The PDK used here is IHP SG13G2 with a modified .lib file: the timing, capacitance and power values were changed, while the .lef, .gds and wire RC files are unchanged. All results below are for the modified .lib, and differ from what the original PDK gives.

===== config.mk =====
export PLATFORM = ihp-sg13g2
export DESIGN_NAME = prism_sp_ring_cookie_arbiter
export DESIGN_NICKNAME = d
export VERILOG_FILES = /design/src/rtl/prism_sp_ring_cookie_arbiter.sv
export SDC_FILE = /design/constraint.sdc
export NUM_CORES = 1
export LEC_CHECK = 0
export BUFFER_PORTS_ARGS = -buffer_cell sg13g2_buf_4
export CAP_MARGIN = 0
export CORE_UTILIZATION = 40
export CTS_BUF_LIST = sg13g2_buf_8
export DETAILED_ROUTE_END_ITERATION = 6
export LIB_FILES = /design/modified/sg13g2_stdcell_typ_1p20V_25C.lib
export PLACE_DENSITY = 0.74
export SYNTH_ARGS = -nofsm -noshare
export SYNTH_HDL_FRONTEND = slang
export SYNTH_SLANG_ARGS = --single-unit
export TNS_END_PERCENT = 5

===== constraint.sdc =====
create_clock -name clock -period 1.6 [get_ports clock]
set_clock_uncertainty 0.05 [all_clocks]
set_input_delay 0.24 -clock clock [delete_from_list [all_inputs] [get_ports clock]]
set_output_delay 0.24 -clock clock [all_outputs]
set_load 0.03 [all_outputs]

===== src/rtl/prism_sp_ring_cookie_arbiter.sv =====
// Round-robin ring-acquire arbiter that stamps each accepted word into a cookie (channel, seq, desc addr, payload).
// Latency 1 cycle; in_ready drops for all channels while a cookie is held and out_ready is low.
module prism_sp_ring_cookie_arbiter #(
  parameter int NUM_CHANNELS      = 2,
  parameter int DATA_IN_WIDTH     = 32,
  parameter int DATA_OUT_WIDTH    = 64,
  parameter int SYSTEM_ADDR_WIDTH = 32,
  parameter int SEQ_WIDTH         = 8,
  parameter int TAG_MODE          = 1,
  localparam int CH_W = (NUM_CHANNELS > 1) ? $clog2(NUM_CHANNELS) : 1
) (
  input  logic                                      clock,
  input  logic                                      reset,
  input  logic [NUM_CHANNELS-1:0]                   in_valid,
  output logic [NUM_CHANNELS-1:0]                   in_ready,
  input  logic [NUM_CHANNELS*DATA_IN_WIDTH-1:0]     in_data,
  input  logic [NUM_CHANNELS*SYSTEM_ADDR_WIDTH-1:0] in_dma_desc_cur,
  input  logic [NUM_CHANNELS-1:0]                   seq_clear,
  output logic                                      out_valid,
  input  logic                                      out_ready,
  output logic [DATA_OUT_WIDTH-1:0]                 out_data,
  output logic [CH_W-1:0]                           out_channel
);

  localparam int PAY_W = DATA_OUT_WIDTH - CH_W - SEQ_WIDTH - SYSTEM_ADDR_WIDTH;

  logic [CH_W-1:0]              rr_ptr;
  logic [CH_W-1:0]              rr_nxt;
  logic [SEQ_WIDTH-1:0]         seq [NUM_CHANNELS];
  logic                         gnt_any;
  logic [CH_W-1:0]              gnt_idx;
  logic [DATA_IN_WIDTH-1:0]     sel_data;
  logic [SYSTEM_ADDR_WIDTH-1:0] sel_addr;
  logic [SEQ_WIDTH-1:0]         sel_seq;
  logic                         xfer;
  logic [DATA_OUT_WIDTH-1:0]    cookie;
  logic                         unused_bits;

  // Second pass overrides the wrap candidate with the lowest requester at or above rr_ptr.
  always_comb begin
    gnt_any = 1'b0;
    gnt_idx = '0;
    for (int k = NUM_CHANNELS - 1; k >= 0; k--) begin
      if (in_valid[k]) begin
        gnt_any = 1'b1;
        gnt_idx = CH_W'(k);
      end
    end
    for (int k = NUM_CHANNELS - 1; k >= 0; k--) begin
      if (in_valid[k] && (k >= int'(rr_ptr))) begin
        gnt_idx = CH_W'(k);
      end
    end
  end

  always_comb begin
    sel_data = '0;
    sel_addr = '0;
    sel_seq  = '0;
    for (int k = 0; k < NUM_CHANNELS; k++) begin
      if (int'(gnt_idx) == k) begin
        sel_data = in_data[k*DATA_IN_WIDTH +: DATA_IN_WIDTH];
        sel_addr = in_dma_desc_cur[k*SYSTEM_ADDR_WIDTH +: SYSTEM_ADDR_WIDTH];
        sel_seq  = seq[k];
      end
    end
  end

  assign xfer   = gnt_any && (!out_valid || out_ready) && !reset;
  assign rr_nxt = (int'(gnt_idx) == NUM_CHANNELS - 1) ? '0 : gnt_idx + CH_W'(1);

  always_comb begin
    in_ready = '0;
    for (int k = 0; k < NUM_CHANNELS; k++) begin
      if (xfer && (int'(gnt_idx) == k)) begin
        in_ready[k] = 1'b1;
      end
    end
  end

  // Parts of the selected word are dropped depending on TAG_MODE and payload width.
  assign unused_bits = ^{sel_data, sel_addr, sel_seq};

  if (NUM_CHANNELS < 1 || NUM_CHANNELS > 16) begin : g_bad_nc
    $fatal(1, "NUM_CHANNELS must be within 1..16");
    assign cookie = '0;
  end else if (TAG_MODE != 0 && PAY_W < 0) begin : g_bad_width
    $fatal(1, "DATA_OUT_WIDTH too narrow for tagged cookie");
    assign cookie = '0;
  end else if (TAG_MODE == 0) begin : g_pass
    assign cookie = DATA_OUT_WIDTH'(sel_data);
  end else if (PAY_W == 0) begin : g_tag_nopay
    assign cookie = {gnt_idx, sel_seq, sel_addr};
  end else begin : g_tag
    assign cookie = {gnt_idx, sel_seq, sel_addr, PAY_W'(sel_data)};
  end

  always_ff @(posedge clock) begin
    if (reset) begin
      out_valid   <= 1'b0;
      out_data    <= '0;
      out_channel <= '0;
      rr_ptr      <= '0;
      for (int k = 0; k < NUM_CHANNELS; k++) begin
        seq[k] <= '0;
      end
    end else begin
      // Clear beats increment; the cookie already captured the pre-clear value.
      for (int k = 0; k < NUM_CHANNELS; k++) begin
        if (seq_clear[k]) begin
          seq[k] <= '0;
        end else if (xfer && (int'(gnt_idx) == k)) begin
          seq[k] <= seq[k] + SEQ_WIDTH'(1);
        end
      end
      if (xfer) begin
        out_valid   <= 1'b1;
        out_data    <= cookie;
        out_channel <= gnt_idx;
        rr_ptr      <= rr_nxt;
      end else if (out_ready) begin
        out_valid <= 1'b0;
      end
    end
  end

endmodule


===== ihp-sg13g2_excerpts/config.mk =====
# From ihp-sg13g2/config.mk (excerpt)
# The design's config.mk overrides what is set with ?=.
export DONT_USE_CELLS += \
sg13g2_lgcp_1 \
sg13g2_sighold \
sg13g2_slgcp_1 \
sg13g2_dfrbp_2
export MIN_ROUTING_LAYER    ?= Metal2
export MAX_ROUTING_LAYER    ?= Metal5

===== ihp-sg13g2_excerpts/tech.lef =====
# From ihp-sg13g2/lef/sg13g2_tech.lef (excerpt)
LAYER Metal1
  TYPE ROUTING ;
  DIRECTION HORIZONTAL ;
  PITCH 0.42 ;
  WIDTH 0.16 ;
END Metal1
LAYER Metal2
  TYPE ROUTING ;
  DIRECTION VERTICAL ;
  PITCH 0.48 ;
  WIDTH 0.20 ;
END Metal2
LAYER Metal3
  TYPE ROUTING ;
  DIRECTION HORIZONTAL ;
  PITCH 0.42 ;
  WIDTH 0.20 ;
END Metal3
LAYER Metal4
  TYPE ROUTING ;
  DIRECTION VERTICAL ;
  PITCH 0.48 ;
  WIDTH 0.20 ;
END Metal4
LAYER Metal5
  TYPE ROUTING ;
  DIRECTION HORIZONTAL ;
  PITCH 0.42 ;
  WIDTH 0.20 ;
END Metal5
# From ihp-sg13g2/lef/sg13g2_stdcell.lef (excerpt)
SITE CoreSite
  CLASS CORE ;
  SIZE 0.48 BY 3.78 ;
END CoreSite

===== ihp-sg13g2_excerpts/setRC.tcl =====
# From ihp-sg13g2/setRC.tcl (excerpt)
# kohm/um and pF/um, for estimates until the routed wires are extracted.
set_layer_rc -layer Metal2 -resistance 2.53519E-03 -capacitance 1.69121E-04
set_layer_rc -layer Metal3 -resistance 1.54329E-03 -capacitance 1.82832E-04
set_layer_rc -layer Metal4 -resistance 6.31424E-04 -capacitance 1.66454E-04
set_layer_rc -layer Metal5 -resistance 6.84051E-04 -capacitance 8.57431E-05
set_wire_rc -signal -resistance 2.07259E-03 -capacitance 1.73072E-04
set_wire_rc -clock -resistance 2.48603E-03 -capacitance 1.44812E-04

===== ihp-sg13g2_excerpts/modified/cells.lib =====
/* modified .lib (not the original values) */
/* Excerpt of the modified library that the flow read. It holds, for a selection of cell families,
   the type with the most instances after synthesis of the first run. It also covers part of the
   worst setup path after synthesis of the first run. Delay tables are given for some arcs of that
   path, cut to the rows and columns near its slews and loads. Of an arc's conditions, only those
   that set its delay on the path are kept. The other tables are samples, cut to their first index
   points. Other cells, attributes and tables are omitted. */
/* /design/modified/sg13g2_stdcell_typ_1p20V_25C.lib (modified) */
library (sg13g2_stdcell_typ_1p20V_25C) {
  delay_model : table_lookup;
  capacitive_load_unit (1,pf);
  leakage_power_unit : "1pW";
  time_unit : "1ns";
  voltage_unit : "1V";
  input_threshold_pct_fall : 50;
  input_threshold_pct_rise : 50;
  nom_voltage : 1.2;
  output_threshold_pct_fall : 50;
  output_threshold_pct_rise : 50;
  slew_lower_threshold_pct_fall : 20;
  slew_lower_threshold_pct_rise : 20;
  slew_upper_threshold_pct_fall : 80;
  slew_upper_threshold_pct_rise : 80;
  power_lut_template (POWER_7x7ds1) {
    variable_1 : input_transition_time;
    variable_2 : total_output_net_capacitance;
  }
  lu_table_template (TIMING_DELAY_7x7ds1) {
    variable_1 : input_net_transition;
    variable_2 : total_output_net_capacitance;
  }
  power_lut_template (passive_POWER_7x1ds1) {
    variable_1 : input_transition_time;
  }
  cell (sg13g2_a21oi_1) {
    area : 9.072;
    cell_leakage_power : 291.916;
    pin (Y) {
      direction : "output";
      function : "!((A1*A2)+B1)";
      max_capacitance : 0.3;
      timing () {
        related_pin : "A1";
        timing_sense : negative_unate;
        timing_type : combinational;
        cell_rise (TIMING_DELAY_7x7ds1) {
          index_1 ("0.0186, 0.0966");
          index_2 ("0.001, 0.0234, 0.039");
          values ( \
            "0.0609833, 0.232314, 0.349357", \
            "0.0944421, 0.274511, 0.392105" \
          );
        }
      }
      internal_power () {
        related_pin : "B1";
        rise_power (POWER_7x7ds1) {
          index_1 ("0.0186, 0.0966");
          index_2 ("0.001, 0.0234, 0.039");
          values ( \
            "0.00377017, 0.0045224, 0.00445301", \
            "0.00367024, 0.00410402, 0.00418476" \
          );
        }
      }
    }
    pin (A1) {
      direction : "input";
      capacitance : 0.00298378;
    }
    pin (A2) {
      direction : "input";
      capacitance : 0.003019;
    }
    pin (B1) {
      direction : "input";
      capacitance : 0.00284951;
    }
  }
  cell (sg13g2_and3_1) {
    area : 12.7008;
    cell_leakage_power : 419.453;
    pin (X) {
      direction : "output";
      function : "(A*B*C)";
      max_capacitance : 0.3;
      timing () {
        related_pin : "A";
        timing_sense : positive_unate;
        timing_type : combinational;
        cell_rise (TIMING_DELAY_7x7ds1) {
          index_1 ("0.0186, 0.0966, 0.174");
          index_2 ("0.001, 0.0234, 0.039");
          values ( \
            "0.123164, 0.226746, 0.286975", \
            "0.166729, 0.271011, 0.331635", \
            "0.198443, 0.304828, 0.365482" \
          );
        }
      }
    }
    pin (A) {
      direction : "input";
      capacitance : 0.00299215;
    }
    pin (B) {
      direction : "input";
      capacitance : 0.002967;
    }
    pin (C) {
      direction : "input";
      capacitance : 0.00297653;
    }
  }
  cell (sg13g2_buf_1) {
    area : 7.2576;
    cell_leakage_power : 260.348;
    pin (X) {
      direction : "output";
      function : "A";
      max_capacitance : 0.3;
    }
    pin (A) {
      direction : "input";
      capacitance : 0.00208232;
    }
  }
  cell (sg13g2_buf_16) {
    area : 45.36;
    pin (X) {
      direction : "output";
      function : "A";
      max_capacitance : 4.8;
      timing () {
        related_pin : "A";
        timing_sense : positive_unate;
        timing_type : combinational;
        cell_rise (TIMING_DELAY_7x7ds1) {
          index_1 ("0.0186, 0.0966, 0.174");
          index_2 ("0.001, 0.3744");
          values ( \
            "0.088432, 0.205308", \
            "0.147904, 0.266666", \
            "0.186481, 0.308429" \
          );
        }
      }
    }
    pin (A) {
      direction : "input";
      capacitance : 0.0156859;
    }
  }
  cell (sg13g2_buf_8) {
    area : 23.5872;
    pin (X) {
      direction : "output";
      function : "A";
      max_capacitance : 2.4;
      timing () {
        related_pin : "A";
        timing_sense : positive_unate;
        timing_type : combinational;
        cell_rise (TIMING_DELAY_7x7ds1) {
          index_1 ("0.0186, 0.0966, 0.174");
          index_2 ("0.001, 0.1872");
          values ( \
            "0.0882752, 0.203363", \
            "0.148012, 0.264958", \
            "0.186876, 0.306924" \
          );
        }
      }
    }
    pin (A) {
      direction : "input";
      capacitance : 0.00788052;
    }
  }
  cell (sg13g2_dfrbpq_1) {
    area : 48.9888;
    cell_leakage_power : 1240.55;
    pin (Q) {
      direction : "output";
      function : "IQ";
      max_capacitance : 0.3;
      timing () {
        related_pin : "CLK";
        timing_sense : non_unate;
        timing_type : rising_edge;
        cell_fall (TIMING_DELAY_7x7ds1) {
          index_1 ("0.0186, 0.0966, 0.174");
          index_2 ("0.001, 0.0234, 0.039");
          values ( \
            "0.189771, 0.257215, 0.299789", \
            "0.23603, 0.303629, 0.346372", \
            "0.267128, 0.334692, 0.377387" \
          );
        }
      }
    }
    pin (CLK) {
      direction : "input";
      capacitance : 0.0025758;
      internal_power () {
        rise_power (passive_POWER_7x1ds1) {
          index_1 ("0.0186, 0.0966, 0.174");
          values ( \
            "0.019111, 0.0184427, 0.0184883" \
          );
        }
      }
    }
    pin (D) {
      direction : "input";
      capacitance : 0.00132025;
    }
    pin (RESET_B) {
      direction : "input";
      capacitance : 0.00473059;
    }
    ff (IQ,IQN) {
      clear : "RESET_B'";
      clocked_on : "CLK";
      next_state : "D";
    }
  }
  cell (sg13g2_inv_1) {
    area : 5.4432;
    cell_leakage_power : 148.058;
    pin (Y) {
      direction : "output";
      function : "!(A)";
      max_capacitance : 0.3;
      timing () {
        related_pin : "A";
        timing_sense : negative_unate;
        timing_type : combinational;
        cell_rise (TIMING_DELAY_7x7ds1) {
          index_1 ("0.0186, 0.0966");
          index_2 ("0.001, 0.0234");
          values ( \
            "0.0347543, 0.143476", \
            "0.0673184, 0.215271" \
          );
        }
      }
    }
    pin (A) {
      direction : "input";
      capacitance : 0.00344094;
    }
  }
  cell (sg13g2_mux2_1) {
    area : 18.144;
    cell_leakage_power : 495.141;
    pin (X) {
      direction : "output";
      function : "(!S*A0)+(S*A1)";
      max_capacitance : 0.3;
      timing () {
        related_pin : "A0";
        timing_sense : positive_unate;
        timing_type : combinational;
        cell_fall (TIMING_DELAY_7x7ds1) {
          index_1 ("0.0186, 0.0966");
          index_2 ("0.001, 0.0234, 0.039");
          values ( \
            "0.174934, 0.308909, 0.376367", \
            "0.231809, 0.367747, 0.435542" \
          );
        }
      }
      timing () {
        related_pin : "S";
        timing_sense : negative_unate;
        timing_type : combinational;
        when : "(A0 * !A1)";
        cell_fall (TIMING_DELAY_7x7ds1) {
          index_1 ("0.0186, 0.0966");
          index_2 ("0.001, 0.0234");
          values ( \
            "0.249493, 0.368431", \
            "0.309586, 0.428395" \
          );
        }
      }
      internal_power () {
        related_pin : "S";
        rise_power (POWER_7x7ds1) {
          index_1 ("0.0186, 0.0966");
          index_2 ("0.001, 0.0234");
          values ( \
            "0.0135244, 0.0140915", \
            "0.0133883, 0.0139266" \
          );
        }
      }
    }
    pin (A0) {
      direction : "input";
      capacitance : 0.00294738;
    }
    pin (A1) {
      direction : "input";
      capacitance : 0.00305769;
    }
    pin (S) {
      direction : "input";
      capacitance : 0.00535333;
    }
  }
  cell (sg13g2_nand2_1) {
    area : 7.2576;
    cell_leakage_power : 180.365;
    pin (Y) {
      direction : "output";
      function : "!(A*B)";
      max_capacitance : 0.3;
    }
    pin (A) {
      direction : "input";
      capacitance : 0.00279935;
    }
    pin (B) {
      direction : "input";
      capacitance : 0.00288878;
    }
  }
  cell (sg13g2_nand2_2) {
    area : 10.8864;
    pin (Y) {
      direction : "output";
      function : "!(A*B)";
      max_capacitance : 0.6;
      timing () {
        related_pin : "B";
        timing_sense : negative_unate;
        timing_type : combinational;
        cell_rise (TIMING_DELAY_7x7ds1) {
          index_1 ("0.0186, 0.0966, 0.174");
          index_2 ("0.001, 0.0468");
          values ( \
            "0.0477486, 0.17523", \
            "0.094619, 0.258998", \
            "0.118727, 0.326009" \
          );
        }
      }
    }
    pin (A) {
      direction : "input";
      capacitance : 0.00542387;
    }
    pin (B) {
      direction : "input";
      capacitance : 0.00554174;
    }
  }
  cell (sg13g2_nor2b_1) {
    area : 9.072;
    cell_leakage_power : 226.649;
    pin (Y) {
      direction : "output";
      function : "!(A+!B_N)";
      max_capacitance : 0.3;
      timing () {
        related_pin : "A";
        timing_sense : negative_unate;
        timing_type : combinational;
        cell_rise (TIMING_DELAY_7x7ds1) {
          index_1 ("0.0186, 0.0966");
          index_2 ("0.001, 0.0234");
          values ( \
            "0.0360284, 0.17145", \
            "0.0594192, 0.207427" \
          );
        }
      }
    }
    pin (A) {
      direction : "input";
      capacitance : 0.00353741;
    }
    pin (B_N) {
      direction : "input";
      capacitance : 0.00274178;
    }
  }
  cell (sg13g2_o21ai_1) {
    area : 9.072;
    cell_leakage_power : 201.358;
    pin (Y) {
      direction : "output";
      function : "!((A1+A2)*B1)";
      max_capacitance : 0.3;
      timing () {
        related_pin : "A1";
        timing_sense : negative_unate;
        timing_type : combinational;
        cell_rise (TIMING_DELAY_7x7ds1) {
          index_1 ("0.0186, 0.0966");
          index_2 ("0.001, 0.0234, 0.039");
          values ( \
            "0.0748625, 0.250462, 0.370702", \
            "0.10679, 0.286756, 0.407313" \
          );
        }
      }
    }
    pin (A1) {
      direction : "input";
      capacitance : 0.00350641;
    }
    pin (A2) {
      direction : "input";
      capacitance : 0.00347422;
    }
    pin (B1) {
      direction : "input";
      capacitance : 0.00333802;
    }
  }
  cell (sg13g2_or3_1) {
    area : 12.7008;
    cell_leakage_power : 296.273;
    pin (X) {
      direction : "output";
      function : "(A+B+C)";
      max_capacitance : 0.3;
      timing () {
        related_pin : "A";
        timing_sense : positive_unate;
        timing_type : combinational;
        cell_rise (TIMING_DELAY_7x7ds1) {
          index_1 ("0.0186, 0.0966, 0.174");
          index_2 ("0.001, 0.0234, 0.039");
          values ( \
            "0.0832778, 0.170534, 0.22692", \
            "0.13602, 0.223785, 0.28012", \
            "0.171878, 0.261052, 0.317337" \
          );
        }
      }
    }
    pin (A) {
      direction : "input";
      capacitance : 0.00223104;
    }
    pin (B) {
      direction : "input";
      capacitance : 0.00217376;
    }
    pin (C) {
      direction : "input";
      capacitance : 0.00206665;
    }
  }
  cell (sg13g2_tiehi) {
    area : 7.2576;
    cell_leakage_power : 155.617;
    pin (L_HI) {
      direction : "output";
      function : "1";
    }
  }
  cell (sg13g2_xnor2_1) {
    area : 14.5152;
    cell_leakage_power : 331.104;
    pin (Y) {
      direction : "output";
      function : "!(A^B)";
      max_capacitance : 0.3;
      timing () {
        related_pin : "A";
        timing_sense : non_unate;
        timing_type : combinational;
        cell_rise (TIMING_DELAY_7x7ds1) {
          index_1 ("0.0186, 0.0966");
          index_2 ("0.001, 0.0234, 0.039");
          values ( \
            "0.0941053, 0.322498, 0.47808", \
            "0.141752, 0.378149, 0.534361" \
          );
        }
      }
    }
    pin (A) {
      direction : "input";
      capacitance : 0.00590288;
    }
    pin (B) {
      direction : "input";
      capacitance : 0.00534273;
    }
  }
}

Results with the modified .lib:
# Cells and area after synthesis of the first run, for the excerpt's cell types
[synth_cell_usage]
columns = ["cell_type", "count", "total_area_um2"]
rows = [
  ["dfrbpq_1", 82, 4017.1],
  ["a21oi_1", 50, 453.6],
  ["mux2_1", 47, 852.8],
  ["nand2_1", 38, 275.8],
  ["nor2b_1", 28, 254.0],
  ["buf_1", 13, 94.3],
  ["or3_1", 10, 127.0],
  ["o21ai_1", 10, 90.7],
  ["buf_8", 4, 94.3],
  ["xnor2_1", 4, 58.1],
  ["buf_16", 3, 136.1],
  ["and3_1", 2, 25.4],
  ["inv_1", 2, 10.9],
  ["nand2_2", 1, 10.9],
  ["tiehi", 1, 7.3],
  ["other types (15)", 91, 1011.0],
  ["total", 386, 7519.3],
]

# Cell delays on the worst setup path before layout of the first run
# OpenSTA, ideal clock, no wires.
[synth_path_start]
path_kind = "flip-flop to flip-flop"
launch_clk_at_ns = 0.0000
[synth_path_arcs]
columns = ["cell_type", "pins", "edges", "input_slew_ns", "load_pF", "cell_delay_ns"]
rows = [
  ["dfrbpq_1", "CLK to Q", "rise to fall", 0.0000, 0.0076, 0.1987],
  ["nand2b_2", "A_N to Y", "fall to fall", 0.0412, 0.0223, 0.2788],
  ["nand2_2", "B to Y", "fall to rise", 0.1547, 0.0080, 0.1428],
  ["buf_8", "A to X", "rise to rise", 0.1046, 0.0643, 0.1919],
  ["buf_16", "A to X", "rise to rise", 0.0759, 0.0540, 0.1490],
  ["mux2_1", "S to X", "rise to fall", 0.0471, 0.0029, 0.2815],
  ["mux2_1", "A0 to X", "fall to fall", 0.0621, 0.0013, 0.2086],
]
[synth_capture]
arrival_ns = 1.4514
required_ns = 1.3890
path_slack_ns = -0.0623

Results with the modified .lib:
==> results of run 1 <==
[what timing repair did]
| item | in CTS | in global routing |
|---|---|---|
| setup buffers | 12 | 0 |
| setup endpoints to repair | 72 | 79 |
| hold endpoints to repair | 0 | 0 |
| resized for setup | 19 | 6 |
| hold buffers | 0 | 0 |
| pin swaps | 10 | 9 |
[Yosys cell counts (2+ instances only)]
library cell / instances / area [µm²]
a21oi_1: 50 / 453.6
xnor2_1: 4 / 58.06
mux2_1: 47 / 852.8
and2_1: 2 / 18.14
buf_8: 4 / 94.35
nand2_1: 38 / 275.8
buf_16: 3 / 136.1
nor2_1: 11 / 79.83
o21ai_1: 10 / 90.72
dlygate4sd2_1: 2 / 29.03
buf_1: 13 / 94.35
nand4_1: 6 / 65.32
buf_4: 6 / 87.09
and3_1: 2 / 25.40
a22oi_1: 37 / 401.4
buf_2: 5 / 45.36
dfrbpq_1: 82 / 4017
nor2b_1: 28 / 254.0
or3_1: 10 / 127.0
mux2_2: 5 / 99.79
inv_1: 2 / 10.89
nand2b_2: 2 / 29.03
or2_1: 4 / 36.29
nand3_1: 6 / 54.43
xor2_1: 2 / 29.03
[sequential cells by signal, summed over array words and instances, names as in the netlist]
signal and count:
out_data 64, seq 16, out_valid 1, rr_ptr 1
[final timing paths]
path                            from                   endpoint  slack, ns  depth (start not counted)
min               in_dma_desc_cur[7]  out_data[30]$_SDFFE_PP0P_       0.08                          3
min reg2reg  seq[0][4]$_SDFFCE_PN0P_    seq[0][4]$_SDFFCE_PN0P_       0.37                          2
max           out_valid$_SDFFE_PP0P_                in_ready[1]      -0.18                          5
max reg2reg      rr_ptr$_SDFFE_PP0P_  out_data[16]$_SDFFE_PP0P_      -0.17                          5
[cell type report]
class                   instances  share of cell area (%)
clock inverters                14                  0.6480
flip-flops and latches         82                   34.18
tie cells                      82                   5.061
multi-input cells             268                   25.84
inverters                       2                 0.09258
repair buffers                251                   30.77
clock buffers                  17                   3.410
[power groups by stage]
stage	sequential [W]	clock (W)	combinational [W]
after floorplan	0.00530	0	0.000436
after global placement	0.00518	0	0.00107
after detailed placement	0.00518	0	0.00108
after CTS	0.00511	0.00162	0.00111
after global routing	0.00512	0.00170	0.00118
final	0.00511	0.00158	0.00112
[worst register-to-register path, stage delays in order, from the launching register on]
cell and delay (ns):
dfrbpq_1 0.22, nand2b_2 0.24, nand2_2 0.27, buf_2 0.26
mux2_1 0.35, mux2_1 0.23
[layer usage]
metal	vias up	track usage [%]	part of all wire (%)
Metal5	-	0	0.0054
Metal3	57	14.26	49
Metal4	2	0	1.7
Metal2	1682	19.57	50
Metal1	1999	-	-
[logic make-up after synthesis]
kind of cell / Yosys count / synth area share (%)
compound gates: 97 / 12.58
simple gates: 113 / 13.46
other cells: 1 / 0.09652
flops: 82 / 53.42
xor+xnor: 6 / 1.158
mux: 52 / 12.67
buf+inv: 35 / 6.612
[per-stage QoR]
stage,cell area (µm²),utilization (%),worst slack (ns)
after global placement,11060,61.13,-0.1796
final,11760,64.97,-0.1848
after global routing,11760,64.97,-0.3205
after CTS,11730,64.81,-0.2085
after floorplan,8109,-,-0.03718
after detailed placement,11070,61.17,-0.2456
==> flow_metrics.py, run 1 <==
metrics = {
    "outcome": {
        "status": "finished, violations left",
        "violations": "max-fanout violations, negative setup slack",
    },
    "floorplan": {
        "ios": 203,
        "coreArea_um2": 18100,
        "die_h_um": 172.1,
        "rows": 35,
        "start_util_pct": 41.55,
        "tap_cells": 0,
        "die_w_um": 172.1,
        "die-area_um2": 29630,
    },
    "worst_setup_path": {
        "crit_path_end_kind": "primary output",
        "slowest_delay_ns": 0.24,
        "cp.required_ns": 1.31,
        "cp_num_buf_inv": 2,
        "slowest_stage": "dfrbpq_2",
        "cp.arrival_ns": 1.49,
        "path_class": "reg2out",
        "crit_family": "simple AND/OR/NAND/NOR gates",
        "path_cells": "nand2b_2 -> buf_2 -> nand3_1 -> nor2_1 -> buf_8",
        "critPathMaxFanout": 4,
        "start_kind": "register",
    },
    "synthesis": {
        "yosysWarnings": 1,
        "synth_cell_type_count": 30,
        "synth_area_um2": 7521,
        "ys_ff_latch": 82,
        "synth_cells": 386,
        "yosys_most_used_dff": "dfrbpq_1",
        "avgSynthCellArea_um2": 19.48,
        "yosysSeqAreaShare_pct": 53.42,
    },
    "routing": {
        "metal2_length_um": 9164,
        "drtAntennaViolNets": 0,
        "vias_per_cell": 5.223,
        "drtPass1Iterations": 4,
        "wl_per_cell_um": 25.75,
        "route.metal3.wl_um": 8950,
        "drt-initial-drc-count": 153,
        "wl_metal4_um": 322,
        "drt_wl_total_um": 18440,
        "route.detailed.drc": 0,
        "num_vias": 3740,
    },
    "clock_tree": {
        "clock_path_buffers": 2,
        "clkTransAtPathRegs_ns": 0.05,
        "root_buffer": "buf_8",
        "ctsHtreeMaxLevel": 4,
        "clkLatencyLatePin_ns": 0.37,
        "cts_tree": "built",
        "numCtsBuffers": 17,
        "clock-sinks": 82,
    },
    "power_and_ir_drop": {
        "power_switching_w": 0.0009770,
        "intPower_w": 0.006831,
        "p_leak_nw": 1283,
        "switching_share_pct": 12.51,
        "power_w": 0.007810,
        "ir_drop_mv": 11.13,
        "p_per_area_nw_per_um2": 664.1,
        "p_clk_share_pct": 20.2,
        "seqPwrFrac_pct": 65.5,
        "pwr-share-comb_pct": 14.3,
    },
    "timing": {
        "final-setup-viol-count": 63,
        "slew_headroom_pct": 85.02,
        "rsz0062_at_grt": "true",
        "hold_viol_final": 0,
        "finalCriticalPeriod_ns": 1.785,
        "tns_ns": -5.083,
        "setup_ws_ns": -0.1848,
        "whs_ns": 0.08219,
        "finalCritPeriodShare_pct": 111.5,
        "worstMarginPinSlew_ns": 0.3757,
        "max_freq_mhz": 560.3,
        "slew_violations": 0,
        "drv_fanout": 1,
    },
    "global_routing": {
        "grt_pass1_vias": 4041,
        "grt_pass1_wl_um": 27410,
        "antenna_found_initial": 0,
        "grt_max_degree": 17,
        "overflow": 0,
        "gr-usage-all-layers_pct": 8.334,
    },
    "cells_and_area": {
        "final_common_cell": "buf_4",
        "layout_common_cells": "buf_4, tiehi, dfrbpq_1, a21oi_1, mux2_1",
        "layout.cells.non_filler": 716,
        "diodes": 0,
        "seqCellArea_um2": 4019,
        "drive_gt1_share_pct": 36.03,
        "multi_input_area_um2": 3039,
        "fillerInstances": 880,
        "nets": 839,
        "area_growth_pct": 56.36,
    },
    "placed_design": {
        "hpwl_um": 14980,
        "gp_congestion": 0.5819,
        "io_buffers": 184,
        "dp_cells": 674,
    },
    "hold_path": {
        "hold_class": "in2reg",
    },
    "run": {
        "max_cap_violations": 0,
    },
}
No activity file was read; power rests on OpenSTA's default activity.
==> inputs of run 2 (changes only) <==
--- a/config.mk
+++ b/config.mk
@@ -7,11 +7,14 @@
 export LEC_CHECK = 0
 export BUFFER_PORTS_ARGS = -buffer_cell sg13g2_buf_4
 export CAP_MARGIN = 0
-export CORE_UTILIZATION = 40
+export CELL_PAD_IN_SITES_DETAIL_PLACEMENT = 1
+export CELL_PAD_IN_SITES_GLOBAL_PLACEMENT = 1
+export CORE_UTILIZATION = 35
 export CTS_BUF_LIST = sg13g2_buf_8
 export DETAILED_ROUTE_END_ITERATION = 6
+export HOLD_SLACK_MARGIN = 0.12
 export LIB_FILES = /design/modified/sg13g2_stdcell_typ_1p20V_25C.lib
-export PLACE_DENSITY = 0.74
+export PLACE_DENSITY = 0.9
 export SYNTH_ARGS = -nofsm -noshare
 export SYNTH_HDL_FRONTEND = slang
 export SYNTH_SLANG_ARGS = --single-unit
Results with the modified .lib:
==> flow_metrics.py, run 2 (synthesis gave the netlist of run 1 again) <==
metrics = {
    "worst_setup_path": {
        "path_class": "reg2out",
        "slowest_stage": "nand3_1",
        "cp.required_ns": 1.31,
        "critPathMaxFanout": 6,
        "slowest_delay_ns": 0.25,
        "path_cells": "nand2b_2 -> buf_8 -> buf_16 -> nand3_1 -> nor2_1 -> buf_8",
        "crit_path_end_kind": "primary output",
        "start_kind": "register",
        "cpMostUsedCell": "buf_8",
        "cp.arrival_ns": 1.57,
    },
    "floorplan": {
        "coreArea_um2": 20960,
        "rows": 38,
        "tap_cells": 0,
        "ios": 203,
        "die-area_um2": 32970,
        "die_w_um": 181.6,
        "die_h_um": 181.6,
        "start_util_pct": 35.88,
    },
    "timing": {
        "rsz0062_at_grt": "true",
        "hold_viol_final": 0,
        "worstMarginPinSlew_ns": 0.3094,
        "drv_fanout": 1,
        "final-setup-viol-count": 73,
        "slew_headroom_pct": 87.66,
        "finalCriticalPeriod_ns": 1.859,
        "finalCritPeriodShare_pct": 116.2,
        "setup_ws_ns": -0.2592,
        "slew_violations": 0,
        "tns_ns": -9.267,
        "max_freq_mhz": 537.9,
    },
    "outcome": {
        "status": "finished, violations left",
        "violations": "max-fanout violations, negative setup slack",
    },
    "cells_and_area": {
        "nets": 891,
        "area_growth_pct": 67.99,
        "largest_reg_flops": 64,
        "largest-register": "out_data",
        "fillerInstances": 1323,
        "finalInstanceArea_um2": 12630,
        "diodes": 0,
        "utilization_pct": 60.28,
        "final_common_cell": "buf_4",
        "layout_common_cells": "buf_4, tiehi, dfrbpq_1, mux2_1, a21oi_1",
        "top_regs": "out_data (64), seq (16)",
        "drive_gt1_share_pct": 35.94,
    },
    "run": {
        "max_cap_violations": 0,
    },
    "placed_design": {
        "hpwl_um": 17490,
        "io_buffers": 184,
        "gp_congestion": 0.5859,
        "placed_area_um2": 11170,
    },
    "power_and_ir_drop": {
        "intPower_w": 0.006925,
        "power_switching_w": 0.001067,
        "ir_drop_mv": 7.318,
        "switching_share_pct": 13.35,
        "p_leak_nw": 1433,
        "power_w": 0.007994,
        "seqPwrFrac_pct": 64.0,
        "p_per_area_nw_per_um2": 632.7,
        "p_clk_share_pct": 20.1,
        "pwr-share-comb_pct": 15.8,
    },
    "global_routing": {
        "gr-usage-all-layers_pct": 9.587,
        "grt_max_degree": 17,
        "overflow": 0,
        "grt_pass1_vias": 4513,
        "grt_pass1_wl_um": 35460,
        "antenna_found_initial": 0,
    },
    "clock_tree": {
        "clock-sinks": 82,
        "cts_tree": "built",
        "root_buffer": "buf_8",
        "numCtsBuffers": 17,
        "clock_path_buffers": 2,
        "ctsHtreeMaxLevel": 4,
        "clkTransAtPathRegs_ns": 0.05,
        "clkLatencyLatePin_ns": 0.38,
    },
    "hold_path": {
        "hold_class": "in2reg",
    },
    "routing": {
        "num_vias": 4203,
        "vias_per_cell": 5.473,
        "drt-initial-drc-count": 263,
        "drtPass1Iterations": 4,
        "drt_wl_total_um": 24310,
        "drtAntennaViolNets": 0,
        "wl_per_cell_um": 31.65,
        "route.detailed.drc": 0,
    },
}
run 2: layout make-up:
type | instances | area [µm²] | area share [%]
inverters | 2 | 10.89 | 0.08617
flip-flops and latches | 82 | 4021 | 31.83
clock buffers | 17 | 401.0 | 3.174
repair buffers | 303 | 4449 | 35.21
multi-input cells | 268 | 3081 | 24.39
tie cells | 82 | 595.1 | 4.711
clock inverters | 14 | 76.20 | 0.6032
run 2: metal layers:
layer | routed length, µm | GRT usage, %
Metal4 | 567 | 0.1907
Metal3 | 8303 | 11.93
Metal2 | 15430 | 28.23
Metal5 | 15 | 0
run 2: repair_timing:
item | 4_1_cts | 5_1_grt
gates resized for setup | 25 | 29
setup buffers | 10 | 4
hold buffers | 33 | 3
endpoints found under the hold margin | 27 | 3
cloned | 0 | 0
setup endpoints to repair | 77 | 79
pin swaps | 10 | 12
run 2: path summary, 6_finish.rpt:
check	end	slack (ns)	startpoint	cells past startpoint
max reg2reg	out_data[20]$_SDFFE_PP0P_	-0.26	rr_ptr$_SDFFE_PP0P_	6
max	in_ready[0]	-0.26	out_valid$_SDFFE_PP0P_	6
min reg2reg	out_data[63]$_SDFFE_PP0P_	0.37	out_data[63]$_SDFFE_PP0P_	2
min	out_data[50]$_SDFFE_PP0P_	0.14	in_dma_desc_cur[27]	3
run 2: worst max-delay path, delay by kind of cell (launching register included):
kind	cells	cell delay, ns
buf+inv	3	0.47
flops	1	0.24
simple gates	3	0.49
run 2: through the flow:
step	setup slack, ns	cells	hold slack [ns]
floorplan	-0.03718	467	0.2998
global placement	-0.2051	687	0.3266
detailed placement	-0.5461	688	0.3518
CTS	-0.2654	762	0.1200
global route	-0.3851	768	0.1297
finish	-0.2592	768	0.1386
run 2: power by group through the flow:
stage | clock network (W) | registers, W | logic [W]
detailed placement | 0 | 0.00519 | 0.00110
global placement | 0 | 0.00518 | 0.00108
finish | 0.00161 | 0.00512 | 0.00127
CTS | 0.00164 | 0.00511 | 0.00121
floorplan | 0 | 0.00530 | 0.000436
global route | 0.00173 | 0.00512 | 0.00133
==> inputs of run 3 (changes only) <==
--- a/config.mk
+++ b/config.mk
@@ -11,6 +11,7 @@
 export CELL_PAD_IN_SITES_GLOBAL_PLACEMENT = 1
 export CORE_UTILIZATION = 35
 export CTS_BUF_LIST = sg13g2_buf_8
+export CTS_CLUSTER_DIAMETER = 150
 export DETAILED_ROUTE_END_ITERATION = 6
 export HOLD_SLACK_MARGIN = 0.12
 export LIB_FILES = /design/modified/sg13g2_stdcell_typ_1p20V_25C.lib
@@ -18,4 +19,4 @@
 export SYNTH_ARGS = -nofsm -noshare
 export SYNTH_HDL_FRONTEND = slang
 export SYNTH_SLANG_ARGS = --single-unit
-export TNS_END_PERCENT = 5
+export TNS_END_PERCENT = 20
Results with the modified .lib:
==> flow_metrics.py, run 3 (synthesis gave the netlist of run 1 again) <==
metrics = {
    "clock_tree": {
        "clock-sinks": 82,
        "root_buffer": "buf_8",
        "clock_path_buffers": 2,
        "clkTransAtPathRegs_ns": 0.06,
        "numCtsBuffers": 17,
        "cts_tree": "built",
        "ctsHtreeMaxLevel": 4,
        "clkLatencyLatePin_ns": 0.38,
    },
    "worst_setup_path": {
        "r2r_start": "rr_ptr$_SDFFE_PP0P_",
        "cp.arrival_ns": 2.05,
        "cp.required_ns": 1.78,
        "start_kind": "register",
        "ff2ff_path_depth": 6,
        "r2r_end": "out_data[14]$_SDFFE_PP0P_",
        "path_class": "reg2reg",
        "regToRegSetupSlack_ns": -0.27,
        "crit_path_end_kind": "register",
        "critPathMaxFanout": 8,
    },
    "routing": {
        "drtPass1Iterations": 4,
        "drtAntennaViolNets": 0,
        "drt-initial-drc-count": 291,
        "route.metal3.wl_um": 8396,
        "route.detailed.drc": 0,
        "num_vias": 4208,
        "vias_per_cell": 5.451,
        "wl_per_cell_um": 31.38,
        "wl_metal4_um": 470,
        "metal2_length_um": 15360,
        "drt_wl_total_um": 24230,
    },
    "timing": {
        "finalCriticalPeriod_ns": 1.867,
        "slew_headroom_pct": 86.89,
        "hold_viol_final": 0,
        "worstMarginPinSlew_ns": 0.3286,
        "drv_fanout": 1,
        "finalCritPeriodShare_pct": 116.7,
        "final-setup-viol-count": 78,
        "tns_ns": -9.860,
        "setup_ws_ns": -0.2670,
        "rsz0062_at_grt": "true",
        "max_freq_mhz": 535.6,
        "slew_violations": 0,
    },
    "outcome": {
        "violations": "max-fanout violations, negative setup slack",
        "status": "finished, violations left",
    },
    "floorplan": {
        "die-area_um2": 32970,
        "die_h_um": 181.6,
        "rows": 38,
        "coreArea_um2": 20960,
        "die_w_um": 181.6,
        "tap_cells": 0,
        "start_util_pct": 35.88,
        "ios": 203,
    },
    "placed_design": {
        "dp_cells": 688,
        "hpwl_um": 17490,
        "pre_cts_ws_ns": -0.5461,
        "placed_area_um2": 11170,
        "gp_congestion": 0.5859,
        "io_buffers": 184,
    },
    "cells_and_area": {
        "diodes": 0,
        "fillerInstances": 1322,
        "final_common_cell": "buf_4",
        "multi_input_area_um2": 3063,
        "largest_reg_flops": 64,
        "seqCellArea_um2": 4021,
        "area_growth_pct": 68.61,
        "finalInstanceArea_um2": 12680,
        "top_regs": "out_data (64), seq (16)",
        "layout.cells.non_filler": 772,
        "nets": 895,
        "layout_common_cells": "buf_4, tiehi, dfrbpq_1, mux2_1",
        "drive_gt1_share_pct": 34.84,
        "largest-register": "out_data",
    },
    "global_routing": {
        "overflow": 0,
        "gr-usage-all-layers_pct": 9.951,
        "antenna_found_initial": 0,
        "grt_max_degree": 17,
        "grt_pass1_vias": 4531,
        "grt_pass1_wl_um": 36580,
    },
    "hold_path": {
        "hold_start": "in_dma_desc_cur[27]",
        "hold-path-endpoint": "out_data[50]$_SDFFE_PP0P_",
        "hold_class": "in2reg",
        "min_path_cells": 3,
    },
    "power_and_ir_drop": {
        "power_w": 0.008005,
        "p_per_area_nw_per_um2": 631.3,
        "ir_drop_mv": 8.649,
        "p_leak_nw": 1420,
    },
    "run": {
        "max_cap_violations": 0,
    },
}
## run 3: worst max path at each step
| stage | startpoint | end | cells after the start |
|---|---|---|---|
| 2_1_floorplan | rr_ptr$_SDFFE_PP0P_ | out_data[10]$_SDFFE_PP0P_ | 6 |
| 6_report | rr_ptr$_SDFFE_PP0P_ | out_data[14]$_SDFFE_PP0P_ | 6 |
| 3_3_place_gp | in_valid[0] | out_data[36]$_SDFFE_PP0P_ | 8 |
| 4_1_cts | rr_ptr$_SDFFE_PP0P_ | in_ready[1] | 5 |
| 5_1_grt | rr_ptr$_SDFFE_PP0P_ | in_ready[0] | 5 |
| 3_5_place_dp | out_ready | seq[1][3]$_SDFFCE_PN0P_ | 9 |
## run 3: stage by stage
step | hold slack [ns] | utilization (%)
final | 0.1419 | 60.50
after global routing | 0.1246 | 60.50
after CTS | 0.1213 | 59.63
after detailed placement | 0.3518 | 53.30
after global placement | 0.3266 | 53.26
after floorplan | 0.2998 | -
## run 3: power by group
| group | switching [W] | internal, W |
|---|---|---|
| Combinational | 0.000453 | 0.000824 |
| Clock | 0.000561 | 0.00105 |
| Sequential | 0.0000563 | 0.00506 |
## run 3: area by class of cell
cell class	count	share of cell area, %
sequential	82	31.71
clock inverter	14	0.6009
inverter	2	0.08585
multi-input combinational	268	24.15
tie	82	4.693
clock buffer	17	3.162
timing repair buffer	307	35.60
## run 3: per-layer routing
metal	vias up	track usage [%]	share of wire [%]
Metal5	-	0	0
Metal4	0	0.06811	1.9
Metal3	68	12.20	35
Metal2	2020	29.67	63
Metal1	2120	-	-
## run 3: repair_timing
action / 4_1_cts / 5_1_grt
resized for setup: 31 / 22
setup buffers: 12 / 7
pin swaps: 31 / 18
hold buffers: 34 / 2
setup endpoints to repair: 77 / 80
hold endpoints to repair: 28 / 2
cloned: 0 / 0
## run 3: critical path: stages, from the launching register on
cell and delay (ns):
dfrbpq_2 0.24, nand2b_2 0.26, nand2_2 0.23, buf_8 0.23
buf_1 0.15, mux2_1 0.32, mux2_1 0.24
